<file path="config.mk">
export PLATFORM = asap7
export DESIGN_NAME = byte_feed_fifo
export DESIGN_NICKNAME = d
export VERILOG_FILES = /design/src/rtl/byte_feed_fifo.sv
export SDC_FILE = /design/constraint.sdc
export NUM_CORES = 1
export LEC_CHECK = 0
export BUFFER_PORTS_ARGS = -buffer_cell BUFx4_ASAP7_75t_R
export CAP_MARGIN = 20
export CORE_ASPECT_RATIO = 0.9
export CORE_UTILIZATION = 31
export CORNER = WC
export DETAILED_ROUTE_END_ITERATION = 16
export PLACE_DENSITY_LB_ADDON = 0.25
export RECOVER_POWER = 25
export SYNTH_ARGS = -nofsm -noshare
export SYNTH_HDL_FRONTEND = slang
export SYNTH_SLANG_ARGS = --single-unit
export TNS_END_PERCENT = 30
</file>
<file path="constraint.sdc">
# times in ps, capacitances in fF
create_clock -name clk -period 510 [get_ports clk]
set_input_delay 102 -clock clk [delete_from_list [all_inputs] [get_ports clk]]
set_output_delay 102 -clock clk [all_outputs]
set_load 2 [all_outputs]
</file>
<file path="src/rtl/byte_feed_fifo.sv">
// byte_feed_fifo: first-word-fall-through byte FIFO feeding the serial/port
// consumer stage. Valid/ready on both sides, registered head byte, fill level
// and synchronous flush.
//
// Optional feature macro: BYTE_FEED_FIFO_PARITY_EN
//   When defined, each entry also stores the even parity (XOR reduction) of its
//   byte. The stored bit is presented on out_parity. A sticky parity_err flags
//   any checked push (in_parity_chk=1) whose in_parity bit disagrees with the
//   computed parity.
//
// Handshake: a transfer happens on a rising clk edge where valid && ready.
// in_ready is !full, decoded only from the registered level, so it does not
// depend on out_ready. The producer holds in_data while in_valid && !in_ready.
// The FIFO holds out_data while out_valid && !out_ready.
module byte_feed_fifo #(
    parameter int DEPTH  = 8,
    parameter int DATA_W = 8
) (
    input  logic                       clk,
    input  logic                       rst,
    input  logic                       flush,
    input  logic [DATA_W-1:0]          in_data,
    input  logic                       in_valid,
    output logic                       in_ready,
    output logic [DATA_W-1:0]          out_data,
    output logic                       out_valid,
    input  logic                       out_ready,
`ifdef BYTE_FEED_FIFO_PARITY_EN
    output logic                       out_parity,
    input  logic                       in_parity_chk,
    input  logic                       in_parity,
    output logic                       parity_err,
`endif
    output logic [$clog2(DEPTH+1)-1:0] level
);

    localparam int PW = $clog2(DEPTH);
    localparam int LW = $clog2(DEPTH+1);
`ifdef BYTE_FEED_FIFO_PARITY_EN
    localparam int EW = DATA_W + 1;
`else
    localparam int EW = DATA_W;
`endif

    logic [EW-1:0] mem [DEPTH];
    logic [PW-1:0] wr_ptr;
    logic [PW-1:0] rd_ptr;
    logic [LW-1:0] level_q;
    logic [EW-1:0] head_q;
    logic [EW-1:0] head_d;
    logic [EW-1:0] entry_in;
    logic          push;
    logic          pop;

    // The entry written at push time; parity travels with the byte.
`ifdef BYTE_FEED_FIFO_PARITY_EN
    assign entry_in = {^in_data, in_data};
`else
    assign entry_in = in_data;
`endif

    assign in_ready  = (level_q != LW'(DEPTH));
    assign out_valid = (level_q != '0);
    assign push      = in_valid && in_ready;
    assign pop       = out_valid && out_ready;
    assign level     = level_q;
    assign out_data  = head_q[DATA_W-1:0];
`ifdef BYTE_FEED_FIFO_PARITY_EN
    assign out_parity = head_q[DATA_W];
`endif

    // Storage array: written on an accepted push, never reset.
    always_ff @(posedge clk) begin
        if (push && !flush) begin
            mem[wr_ptr] <= entry_in;
        end
    end

    // Next head register: after a pop it is the following stored entry, or the
    // byte being pushed in the same cycle when that is the only one left.
    // Pushing into an empty FIFO loads the head directly (latency 1). When the
    // FIFO drains, the head keeps its last value.
    always_comb begin
        head_d = head_q;
        if (!flush) begin
            if (pop) begin
                if (level_q >= LW'(2)) begin
                    head_d = mem[rd_ptr + PW'(1)];
                end else if (push) begin
                    head_d = entry_in;
                end
            end else if (push && (level_q == '0)) begin
                head_d = entry_in;
            end
        end
    end

    // Pointers, level and head register; flush overrides push and pop.
    always_ff @(posedge clk or negedge rst) begin
        if (!rst) begin
            wr_ptr  <= '0;
            rd_ptr  <= '0;
            level_q <= '0;
            head_q  <= '0;
        end else if (flush) begin
            wr_ptr  <= '0;
            rd_ptr  <= '0;
            level_q <= '0;
        end else begin
            head_q <= head_d;
            if (push) begin
                wr_ptr <= wr_ptr + PW'(1);
            end
            if (pop) begin
                rd_ptr <= rd_ptr + PW'(1);
            end
            case ({push, pop})
                2'b10:   level_q <= level_q + LW'(1);
                2'b01:   level_q <= level_q - LW'(1);
                default: level_q <= level_q;
            endcase
        end
    end

`ifdef BYTE_FEED_FIFO_PARITY_EN
    // Sticky parity error, cleared only by reset or flush.
    always_ff @(posedge clk or negedge rst) begin
        if (!rst) begin
            parity_err <= 1'b0;
        end else if (flush) begin
            parity_err <= 1'b0;
        end else if (push && in_parity_chk && (in_parity != ^in_data)) begin
            parity_err <= 1'b1;
        end
    end
`endif

endmodule

</file>
# Yosys cells after proc, flatten, opt, wreduce, memory -nomap -nowiden
# Memory sizes are Yosys's and may differ from the RTL's.
# Cells that the tools add are included.
dict set report word_totals {
  memories 1
  ff_bits 18
  inputBits 13
  out_inout_bits 14
  ramBits 64
  word_cells 39
}
dict set report classes {
  muxes 12
  addsub 4
  n_reduce_logical 12
  magnitude_cmp 1
  n_eq_ne 4
  n_bitwise 1
}
# name depth width rd rd_ports_with_merged_regs wr line
set mem_list {}
lappend mem_list {mem 8 8 1 0 1 45} ;# logic [EW-1:0] mem [DEPTH];
# operator count
set ops {}
lappend ops {{two-way mux 8 bit} 4}
lappend ops {{two-way mux 3 bit} 4}
lappend ops {{case mux 4 bit (2 select lines)} 1}
lappend ops {{adder 3 x 1 -> 3 bit (second input constant)} 2}
lappend ops {{nonzero test 2 bit} 3}
lappend ops {{adder 4 x 1 -> 4 bit (second input constant)} 1}
lappend ops {{greater-or-equal comparator 4 x 2 -> 1 bit (second input constant)} 1}
lappend ops {{logical AND 1 bit} 4}
lappend ops {{zero test 4 bit} 1}
lappend ops {{two-way mux 4 bit} 1}
lappend ops {{!= test 4 bit (second input constant)} 1}
lappend ops {{nonzero test 4 bit} 1}
lappend ops {{subtractor 4 x 1 -> 4 bit (second input constant)} 1}
lappend ops {{!= test 3 x 2 -> 1 bit (second input constant)} 1}
lappend ops {{AND reduction 3 bit} 1}
lappend ops {{nonzero test 3 bit} 1}
lappend ops {{equality test 2 x 1 -> 1 bit (second input constant)} 1}
lappend ops {{equality test 2 bit (second input constant)} 1}
lappend ops {{two-way mux 1 bit} 2}
lappend ops {{zero test 1 bit} 1}
lappend ops {{NOT 1 bit} 1}

# Longest topological paths before layout
# Gate-level depths: netlist of run 1.
dict set report depth {
  depth_word 5
  mapped_depth 9
}

# Least setup slack after synthesis of run 1
# Ideal clock, no wire load.
dict set report synth_path {
  path_kind {register to register}
  start {reg level_q[1] (netlist: level[1])}
  end {reg level_q[2] (netlist: level[2])}
  path_buffers 0
  synth_period_minus_slack_ps 488.4
  arrival_ps 454.5
  path_stages_with_launch 9
  path_slack_ps 21.6
  setup_ps 33.9
  cell_sequence {DFFASRHQNx1 > AND4x2 > AOI211x1 > FAx1 > INVx1 > OA211x2 > AO22x1 > XNOR2x2 > AND2x2}
}
dict set report synth_between {
  elab_chain_len 5
}
# item line
set synth_lines {}
lappend synth_lines {{start: declaration} 48} ;# logic [LW-1:0] level_q;
lappend synth_lines {{start signal: assignment} 118} ;# 2'b10: level_q <= level_q + LW'(1);
lappend synth_lines {{start signal: assignment} 119} ;# 2'b01: level_q <= level_q - LW'(1);
lappend synth_lines {{start signal: assignment} 120} ;# default: level_q <= level_q;
lappend synth_lines {{!= test 4 bit or nonzero test 4 bit (tied branches)} {62, 63}}
lappend synth_lines {{logical AND 1 bit, on equally long branches} {64, 65}}
lappend synth_lines {{equality test 2 x 1 -> 1 bit or equality test 2 bit (tied branches)} 117} ;# case ({push, pop})
lappend synth_lines {{case mux 4 bit (2 select lines)} 117}
lappend synth_lines {{two-way mux 4 bit} 105} ;# end else if (flush) begin
# Parallel ways exist; a longest one is shown, timed or not.
# A chain may end at the register's enable or synchronous reset.

# Worst setup path after layout of run 1
dict set report layout_path {
  start {reg level_q[2] (netlist: level[2])}
  end {reg level_q[2] (netlist: level[2])}
}
# Same word-level chain as after synthesis.

==> impl_metrics.yaml, run 1 <==
power:
  leakagePower_nw: 732
  p_per_area_nw_per_um2: 8180
  ir_drop_uv: 1630
place:
  globalplace.congestion: 0.531
  portBuffers: 26
  dpl_cell_area_sq_um: 64.5
  dp.final_hpwl_um: 853
  place_inst: 564
timing:
  finalSetupTns_ps: 0
  drv_slew: 0
  min_period_ps: 493
  period_share: 0.967
  rsz0062_at_grt: "no"
  skew_ps: 6.33
  worst_slew_pin_slew_ps: 174
  setup_violations: 0
  slew_headroom: 0.457
  clock.fmax_mhz: 2030
  hold_viol_final: 0
worst_setup_path:
  regToRegEndpoint: "level[2]$_DFFE_PN0P_"
  r2r_cells: 8
  r2r-start: "level[2]$_DFFE_PN0P_"
  crit_fanout: 6
  criticalPathCategory: "reg -> reg"
  cp-start-kind: "flip-flop"
  cp-end-kind: "flip-flop"
  rrSetupSlack_ps: 17
  worstPathRequired_ps: 581
  cp.arrival_ps: 564
worst_hold_path:
  hold_class: "in -> async"
synthesis:
  ys_warn_count: 1
  synthArstFlopShare: 0.220
  yosysUniqueCellTypes: 37
  synth-seq-cells: 82
  synth_ff_type: "DFFHQNx1"
  synth_top_area_frac: 0.302
  syn_area_sq_um: 61.8
  syn_inst: 439
  yosysTopAreaCell: "DFFHQNx1"
  avgSynthCellArea_sq_um: 0.141
  seq_area_frac_synth: 0.412
  synth_area_leaders: "DFFHQNx1 (30%), DFFASRHQNx1 (11%), AO21x1 (11%)"
grt:
  grt_first_pass_wirelength_mm: 1.90
  grt_use_total: 0.0577
  gr-total-overflow: 0
  grt_pass1_vias: 3627
  grt_max_degree: 19
detailed_routing:
  vias: 3939
  drc_errors: 0
  drt-vias-per-instance: 6.79
  dr.pass1.iters: 3
  avgRoutedWirePerCell_um: 2.08
  dr.first_iter.drc_count: 65
  wirelength_mm: 1.21
  antenna_left: 0
clock_network:
  clock-sinks: 82
  htree_levels: 3
  clock_path_buffers: 2
  cts_tree: "done"
  cts_resized: 0
  clockRootBuffer: "BUFx4"
  cts_buffers: 9
  clk_pin_slew_ps: 37
  clock_latency_ps: 93
  cts_hold_buf: 0
  cts_setup_buffers: 0
outcome:
  status: "completed"
run:
  drv_cap: 0
finish:
  nets: 491
  drive_above_1_share: 0.309
  fin_cells: 580
  fillers: 912
  area_growth_pct: 6.67
  fin_area_sq_um: 66.0
  num_antenna_cells: 0
floorplan:
  die_area_sq_um: 260
  initial_utilization: 0.315
  rows: 49
  coreArea_sq_um: 196
  io_pins: 27
  die_width_um: 16.9
  die_y_um: 15.4
power breakdown:
group	switching [W]	internal, W	leakage (nW)
sequential	0.0000294	0.000202	248
clock	0.0000524	0.0000348	24.5
combinational	0.0000970	0.000124	460
total	0.000179	0.000360	732
critical path: stages (launching register included):
cell         delay, ps
DFFASRHQNx1        138
NAND3x2             49
AOI211x1            47
FAx1                48
INVx1               20
OA211x2             53
AO22x1              42
XNOR2x2             43
AND2x2              28
registers in the layout, indices dropped and copies added (netlist names):
| name | flops |
|---|---|
| level | 4 |
| mem | 64 |
| wr_ptr | 3 |
| rd_ptr | 3 |
| out_data | 8 |
placed cells by master (no fill, tap or decap), drive strengths merged:
cell type,Yosys,layout
AO21,76,76
OA222,2,2
OR2,4,4
AND3,6,6
NAND3,1,1
AO211,7,7
DFFASRHQN,18,18
AOI21,6,6
OA211,15,15
XNOR2,7,7
OR3,15,15
BUF,43,65
AO32,2,2
AND2,24,24
AOI211,3,3
OAI21,1,1
NAND2,17,17
AO22,1,1
AOI22,6,6
INV,24,28
AO221,2,2
OR4,2,2
TIEHI,1,18
DFFHQN,64,64
FA,1,1
OR5,1,1
AND4,11,11
OA21,15,15
NOR2,60,60
OA22,4,4
metrics by stage:
step,power (W),hold WS (ps),setup WS [ps],util
after detailed placement,0.000460,85.3,18.4,0.329
after floorplan,0.000420,73.8,21.6,-
after global placement,0.000460,84.2,26.4,0.329
after CTS,0.000544,9.59,15.5,0.336
after global routing,0.000560,14.7,4.93,0.336
final,0.000540,18.0,17.1,0.336
cell families after synthesis:
logic type                 share of synthesized area
other                                       0.000707
DFF                                            0.412
and+or+nand+nor                                0.208
AOI/OAI and AO/OA                              0.248
buffers and inverters                          0.109
adders and majority gates                    0.00330
xor gates and xnor gates                      0.0184
cells in the mapped netlist (all sizes together), types with 2 or more instances:
| cell type | number |
|---|---|
| AO21 | 76 |
| DFFHQN | 64 |
| NOR2 | 60 |
| BUF | 43 |
| AND2 | 24 |
| INV | 24 |
| DFFASRHQN | 18 |
| NAND2 | 17 |
| OA211 | 15 |
| OA21 | 15 |
| OR3 | 15 |
| AND4 | 11 |
| AO211 | 7 |
| XNOR2 | 7 |
| AND3 | 6 |
| AOI21 | 6 |
| AOI22 | 6 |
| OA22 | 4 |
| OR2 | 4 |
| AOI211 | 3 |
| AO221 | 2 |
| AO32 | 2 |
| OA222 | 2 |
| OR4 | 2 |
routing by layer:
layer  global-route usage  wire length, um
M2                  0.147              541
M3                  0.101              543
M5                 0.0178               34
M6                      0                0
M7                      0                0
M4                 0.0172               86
how the worst max path moves through the flow:
stage                                 endpoint                 start  depth (start not counted)
after floorplan           level[2]$_DFFE_PN0P_  level[1]$_DFFE_PN0P_                          8
after global placement    level[2]$_DFFE_PN0P_  level[2]$_DFFE_PN0P_                          8
after detailed placement  level[2]$_DFFE_PN0P_  level[2]$_DFFE_PN0P_                          8
after CTS                            out_valid  level[1]$_DFFE_PN0P_                          4
after global routing                  in_ready  level[2]$_DFFE_PN0P_                          4
final                     level[2]$_DFFE_PN0P_  level[2]$_DFFE_PN0P_                          8
final cells by class:
class | count | area [sq um] | share of cell area
Tap cell | 98 | 2.86 | 0.0433
Clock buffer | 12 | 1.22 | 0.0186
Tie cell | 18 | 0.787 | 0.0119
Multi-Input combinational cell | 289 | 29.5 | 0.447
Sequential cell | 82 | 25.5 | 0.386
Inverter | 24 | 1.08 | 0.0164
Clock inverter | 4 | 0.321 | 0.00486
Timing Repair Buffer | 53 | 4.74 | 0.0718
Note: power is estimated with default switching activity, not from simulation.
==> run 2: changes to the inputs <==
--- a/config.mk
+++ b/config.mk
@@ -7,10 +7,11 @@
 export LEC_CHECK = 0
 export BUFFER_PORTS_ARGS = -buffer_cell BUFx4_ASAP7_75t_R
 export CAP_MARGIN = 20
-export CORE_ASPECT_RATIO = 0.9
+export CORE_ASPECT_RATIO = 0.7
 export CORE_UTILIZATION = 31
 export CORNER = WC
 export DETAILED_ROUTE_END_ITERATION = 16
+export MAX_ROUTING_LAYER = M5
 export PLACE_DENSITY_LB_ADDON = 0.25
 export RECOVER_POWER = 25
 export SYNTH_ARGS = -nofsm -noshare
==> constraint.sdc (replaced) <==
# times in ps, capacitances in fF
create_clock -name clk -period 620 [get_ports clk]
set_input_delay 124 -clock clk [delete_from_list [all_inputs] [get_ports clk]]
set_output_delay 124 -clock clk [all_outputs]
set_load 2 [all_outputs]
==> impl_metrics.yaml, run 2 (synthesis results as in run 1) <==
finish:
  nets: 479
  area_growth_pct: 6.08
  final_util: 0.335
  fin_cells: 556
  largest_reg_flops: 64
  final_common_cell: "AO21x1"
  num_antenna_cells: 0
  drive_above_1_share: 0.289
  layout_common_cells: "AO21x1 (76), DFFHQNx1 (64), NOR2x1 (60)"
  fillers: 898
  largest_register: "mem"
power:
  seq_power_share: 0.418
  clkPwrFrac: 0.195
  internal_power_w: 0.000306
  p_per_area_nw_per_um2: 6980
  swShare: 0.331
  p_total_w: 0.000458
  p_switching_w: 0.000151
  combPwrFrac: 0.387
  ir_drop_uv: 1450
  leakagePower_nw: 724
worst_setup_path:
  crit_fanout: 6
  criticalPathCategory: "reg -> reg"
  cp-start-kind: "flip-flop"
  path_cells: "AND4x1, AOI211x1, FAx1, INVx1, OA211x2, AO22x1, XNOR2x2, AND2x2"
  cp-end-kind: "flip-flop"
  worstPathRequired_ps: 689
  slowest_delay_ps: 134
  cpMaxStageDelayCell: "DFFASRHQNx1"
  path_buf_inv: 1
  critical-path-top-delay-family: "compound AO/OA/AOI/OAI gates"
  cp.arrival_ps: 590
outcome:
  status: "completed"
timing:
  skew_ps: 7.09
  drv_slew: 0
  setup_violations: 0
  hold_viol_final: 0
  fin_ws_ps: 99.3
  min_period_ps: 521
  slew_headroom: 0.281
  finalSetupTns_ps: 0
  clock.fmax_mhz: 1920
  rsz0062_at_grt: "no"
  worst_slew_pin_slew_ps: 230
  period_share: 0.840
grt:
  grt_use_total: 0.0792
  gr-total-overflow: 0
  grt_max_degree: 24
  grt_pass1_vias: 3411
  grt_first_pass_wirelength_mm: 1.98
detailed_routing:
  top_layer: "M5"
  drc_errors: 0
  dr.first_iter.drc_count: 97
  avgRoutedWirePerCell_um: 2.34
  drt-vias-per-instance: 7.12
  wl_m3_um: 518
  dr.pass1.iters: 2
  wl_m2_um: 670
  wirelength_mm: 1.30
  dr_wl_m4_um: 86
  antenna_left: 0
  vias: 3956
clock_network:
  clock-sinks: 82
  clock_latency_ps: 95
  htree_levels: 3
  clk_pin_slew_ps: 43
  cts_tree: "done"
  clockRootBuffer: "BUFx4"
  clock_path_buffers: 2
  cts_resized: 0
  cts_buffers: 9
  cts_hold_buf: 0
  cts_setup_buffers: 0
floorplan:
  coreArea_sq_um: 196
  initial_utilization: 0.316
  die_y_um: 13.8
  die_width_um: 18.9
  rows: 43
  die_area_sq_um: 261
  io_pins: 27
place:
  post-place-ws_ps: 105
  dp.final_hpwl_um: 919
  portBuffers: 26
  globalplace.congestion: 0.612
  place_inst: 540
worst_hold_path:
  hold_class: "in -> async"
run:
  drv_cap: 0
run 2: through the flow:
step	area [sq um]	hold WS [ps]
floorplan	62.6	79.7
global placement	63.3	85.1
detailed placement	63.3	86.7
CTS	65.7	30.2
global route	65.6	38.2
finish	65.6	39.5
run 2: metal layers:
| layer | GRT usage | up-vias |
|---|---|---|
| M2 | 0.173 | 2215 |
| M7 | - | - |
| M1 | - | 1523 |
| M3 | 0.0964 | 192 |
| M5 | 0.0128 | 0 |
| M6 | - | 0 |
| M4 | 0.0165 | 26 |
run 2: power groups by stage:
stage                Clock, W  Sequential [W]  Combinational, W
global placement            0        0.000196          0.000179
finish              0.0000893        0.000191          0.000177
CTS                 0.0000905        0.000191          0.000179
floorplan                   0        0.000192          0.000154
detailed placement          0        0.000196          0.000178
global route        0.0000936        0.000193          0.000186
run 2: layout make-up:
type / count / area (sq um) / share of cell area
clock buffer: 11 / 1.56 / 0.0238
clock inverter: 5 / 0.889 / 0.0136
inverter: 24 / 1.08 / 0.0164
multi-input combinational: 289 / 29.5 / 0.450
sequential: 82 / 25.5 / 0.388
tap: 86 / 2.51 / 0.0382
tie: 18 / 0.787 / 0.0120
timing repair buffer: 41 / 3.81 / 0.0580
run 2: worst reg2reg max path: cells and delay by family, from the launching register on:
kind / cells / stage delay [ps]
buf+inv: 1 / 20
xor+xnor: 1 / 43
compound gates: 3 / 135
simple gates: 2 / 115
fa+ha+maj: 1 / 48
flops: 1 / 134
run 2: final timing paths:
path	start	to	slack [ps]	cells after the start
setup / recovery	level[1]$_DFFE_PN0P_	level[2]$_DFFE_PN0P_	99	8
hold / removal	rst	rd_ptr[1]$_DFFE_PN0P_	39	1
setup reg to reg	level[1]$_DFFE_PN0P_	level[2]$_DFFE_PN0P_	99	8
hold reg to reg	out_data[6]$_DFFE_PN0P_	out_data[6]$_DFFE_PN0P_	85	1
max in group asynchronous	rst	out_data[3]$_DFFE_PN0P_	542	1
min in group clk	in_data[5]	mem[6][5]$_DFFE_PP_	82	2
==> run 3: changes to the inputs <==
--- a/config.mk
+++ b/config.mk
@@ -5,6 +5,7 @@
 export SDC_FILE = /design/constraint.sdc
 export NUM_CORES = 1
 export LEC_CHECK = 0
+export ABC_AREA = 1
 export BUFFER_PORTS_ARGS = -buffer_cell BUFx4_ASAP7_75t_R
 export CAP_MARGIN = 20
 export CORE_ASPECT_RATIO = 0.7
==> constraint.sdc (replaced) <==
# times in ps, capacitances in fF
create_clock -name clk -period 447 [get_ports clk]
set_input_delay 89.4 -clock clk [delete_from_list [all_inputs] [get_ports clk]]
set_output_delay 89.4 -clock clk [all_outputs]
set_load 2 [all_outputs]
==> impl_metrics.yaml, run 3 <==
worst_setup_path:
  r2r-start: "level[1]$_DFFE_PN0P_"
  crit_fanout: 24
  r2r_cells: 7
  worstPathRequired_ps: 518
  criticalPathCategory: "reg -> reg"
  cp-start-kind: "flip-flop"
  regToRegEndpoint: "mem[1][3]$_DFFE_PP_"
  cp.arrival_ps: 513
  cp-end-kind: "flip-flop"
  rrSetupSlack_ps: 5
timing:
  drv_slew: 0
  hold_viol_final: 0
  clock.fmax_mhz: 2260
  hold_ws_ps: 25.7
  rsz0062_at_grt: "yes"
  min_period_ps: 442
  finalSetupTns_ps: 0
  period_share: 0.989
  skew_ps: 7.18
  slew_headroom: 0.336
  worst_slew_pin_slew_ps: 212
  setup_violations: 0
floorplan:
  io_pins: 27
  die_y_um: 14.2
  initial_utilization: 0.319
  coreArea_sq_um: 206
  die_width_um: 19.4
  rows: 44
  die_area_sq_um: 275
detailed_routing:
  drc_errors: 0
  drt-vias-per-instance: 6.89
  dr.pass1.iters: 4
  avgRoutedWirePerCell_um: 2.20
  dr.first_iter.drc_count: 79
  wl_m3_um: 566
  dr_wl_m4_um: 103
  vias: 4421
  wl_m2_um: 719
  wirelength_mm: 1.41
  antenna_left: 0
place:
  dp.final_hpwl_mm: 1.11
  globalplace.congestion: 0.625
  portBuffers: 26
clock_network:
  cts_buffers: 9
  htree_levels: 3
  clk_pin_slew_ps: 40
  clock-sinks: 82
  clock_path_buffers: 2
  clock_latency_ps: 96
  cts_tree: "done"
  clockRootBuffer: "BUFx4"
synthesis:
  synth_common_cells: "NAND2x1 (71), OAI21x1 (69), DFFHQNx1 (64)"
  avgSynthCellArea_sq_um: 0.132
  synthArstFlopShare: 0.220
  yosysUniqueCellTypes: 31
  synth_ff_type: "DFFHQNx1"
  synth_top_area_frac: 0.284
  syn_area_sq_um: 65.7
  seq_area_frac_synth: 0.388
  ys_warn_count: 1
  yosysTopAreaCell: "DFFHQNx1"
  synth-seq-cells: 82
  syn_inst: 499
  synth_area_leaders: "DFFHQNx1 (28%), OAI21x1 (12%), DFFASRHQNx1 (10%)"
  yosysMostFrequentCell: "NAND2x1"
power:
  p_switching_w: 0.000373
  internal_power_w: 0.000530
  combPwrFrac: 0.491
  leakagePower_nw: 819
  swShare: 0.413
  p_per_area_nw_per_um2: 12200
  ir_drop_uv: 2910
  seq_power_share: 0.347
  clkPwrFrac: 0.162
finish:
  final_util: 0.361
  layout_common_cells: "NAND2x1 (70), OAI21x1 (69), DFFHQNx1 (64)"
  seq_area_sq_um: 25.5
  largest_reg_flops: 64
  nets: 563
  largest_register: "mem"
  area_growth_pct: 13.0
  fillers: 989
  drive_above_1_share: 0.200
  num_antenna_cells: 0
  multi_input_area_sq_um: 34.7
  final_common_cell: "NAND2x1"
run:
  drv_cap: 0
grt:
  grt_first_pass_wirelength_mm: 2.19
  grt_use_total: 0.0839
  grt_pass1_vias: 3854
  grt_max_degree: 25
  gr-total-overflow: 0
outcome:
  status: "completed"
worst_hold_path:
  hold_class: "in -> async"
-- run 3: cell count changes after synthesis, moves of 22 or more --
cell / delta
OAI21x1: +68
NOR2x1: -28
AO21x1: -64
NAND2x1: +54
AOI21x1: +32
INVx1: +33
OR4x1: +22
-- run 3: what timing repair did --
action	in CTS	in global routing
endpoints found under the hold margin	16	0
hold buffers	1	0
endpoints found under the setup margin	1	62
setup buffers	1	3
resized for setup	0	6
gates cloned	0	0
-- run 3: layer usage --
metal | vias to the layer above | share of wire | track usage
M2 | 2466 | 0.51 | 0.183
M3 | 198 | 0.40 | 0.100
M4 | 26 | 0.073 | 0.0211
M1 | 1731 | - | -
M5 | 0 | 0.017 | 0.0106
M7 | - | 0 | -
M6 | 0 | 0 | -
-- run 3: area by class of cell --
| cell class | count | area share |
|---|---|---|
| Tie cell | 18 | 0.0106 |
| Timing Repair Buffer | 56 | 0.0730 |
| Tap cell | 88 | 0.0346 |
| Sequential cell | 82 | 0.343 |
| Multi-Input combinational cell | 323 | 0.467 |
| Clock inverter | 2 | 0.00275 |
| Inverter | 59 | 0.0375 |
| Clock buffer | 14 | 0.0312 |
-- run 3: cell families after synthesis --
group	after synthesis	share of synthesized area
other	1	0.000666
AND/OR/NAND/NOR	170	0.247
adder cells (fa/ha/maj)	1	0.00311
buffers and inverters	93	0.0848
flip-flops	82	0.388
AO/OA/AOI/OAI	149	0.269
XOR/XNOR	3	0.00732
-- run 3: worst max path at each step --
stage	start	end	slack [ps]	depth (start not counted)
after floorplan	level[0]$_DFFE_PN0P_	level[2]$_DFFE_PN0P_	-15	7
after global placement	level[1]$_DFFE_PN0P_	mem[6][2]$_DFFE_PP_	10	7
after detailed placement	level[1]$_DFFE_PN0P_	mem[2][2]$_DFFE_PP_	8	7
after CTS	level[3]$_DFFE_PN0P_	out_valid	0.6	3
after global routing	level[1]$_DFFE_PN0P_	mem[1][4]$_DFFE_PP_	-8	7
final	level[1]$_DFFE_PN0P_	mem[1][3]$_DFFE_PP_	5	7
-- run 3: power groups by stage --
stage          Clock, W  Combinational (W)  Sequential [W]
2_1_floorplan         0           0.000359        0.000310
3_3_place_gp          0           0.000436        0.000321
3_5_place_dp          0           0.000437        0.000321
4_1_cts        0.000147           0.000440        0.000314
5_1_grt        0.000154           0.000469        0.000317
6_report       0.000146           0.000444        0.000314
-- run 3: stage by stage --
step / cell area, sq um / setup slack, ps / std cells / power, W
after global routing: 74.3 / -7.50 / 642 / 0.000940
after global placement: 71.2 / 9.71 / 621 / 0.000757
after floorplan: 66.5 / -15.0 / 516 / 0.000668
final: 74.3 / 5.01 / 642 / 0.000904
after CTS: 73.9 / 0.575 / 639 / 0.000901
after detailed placement: 71.2 / 8.46 / 621 / 0.000759
-- run 3: critical path, cell delays in order, from the launching register on --
cell	delay [ps]
DFFASRHQNx1	128
AND2x6	59
AOI21x1	33
BUFx3	44
NAND2x2	23
BUFx6f	44
OR4x1	64
OAI21x1	15
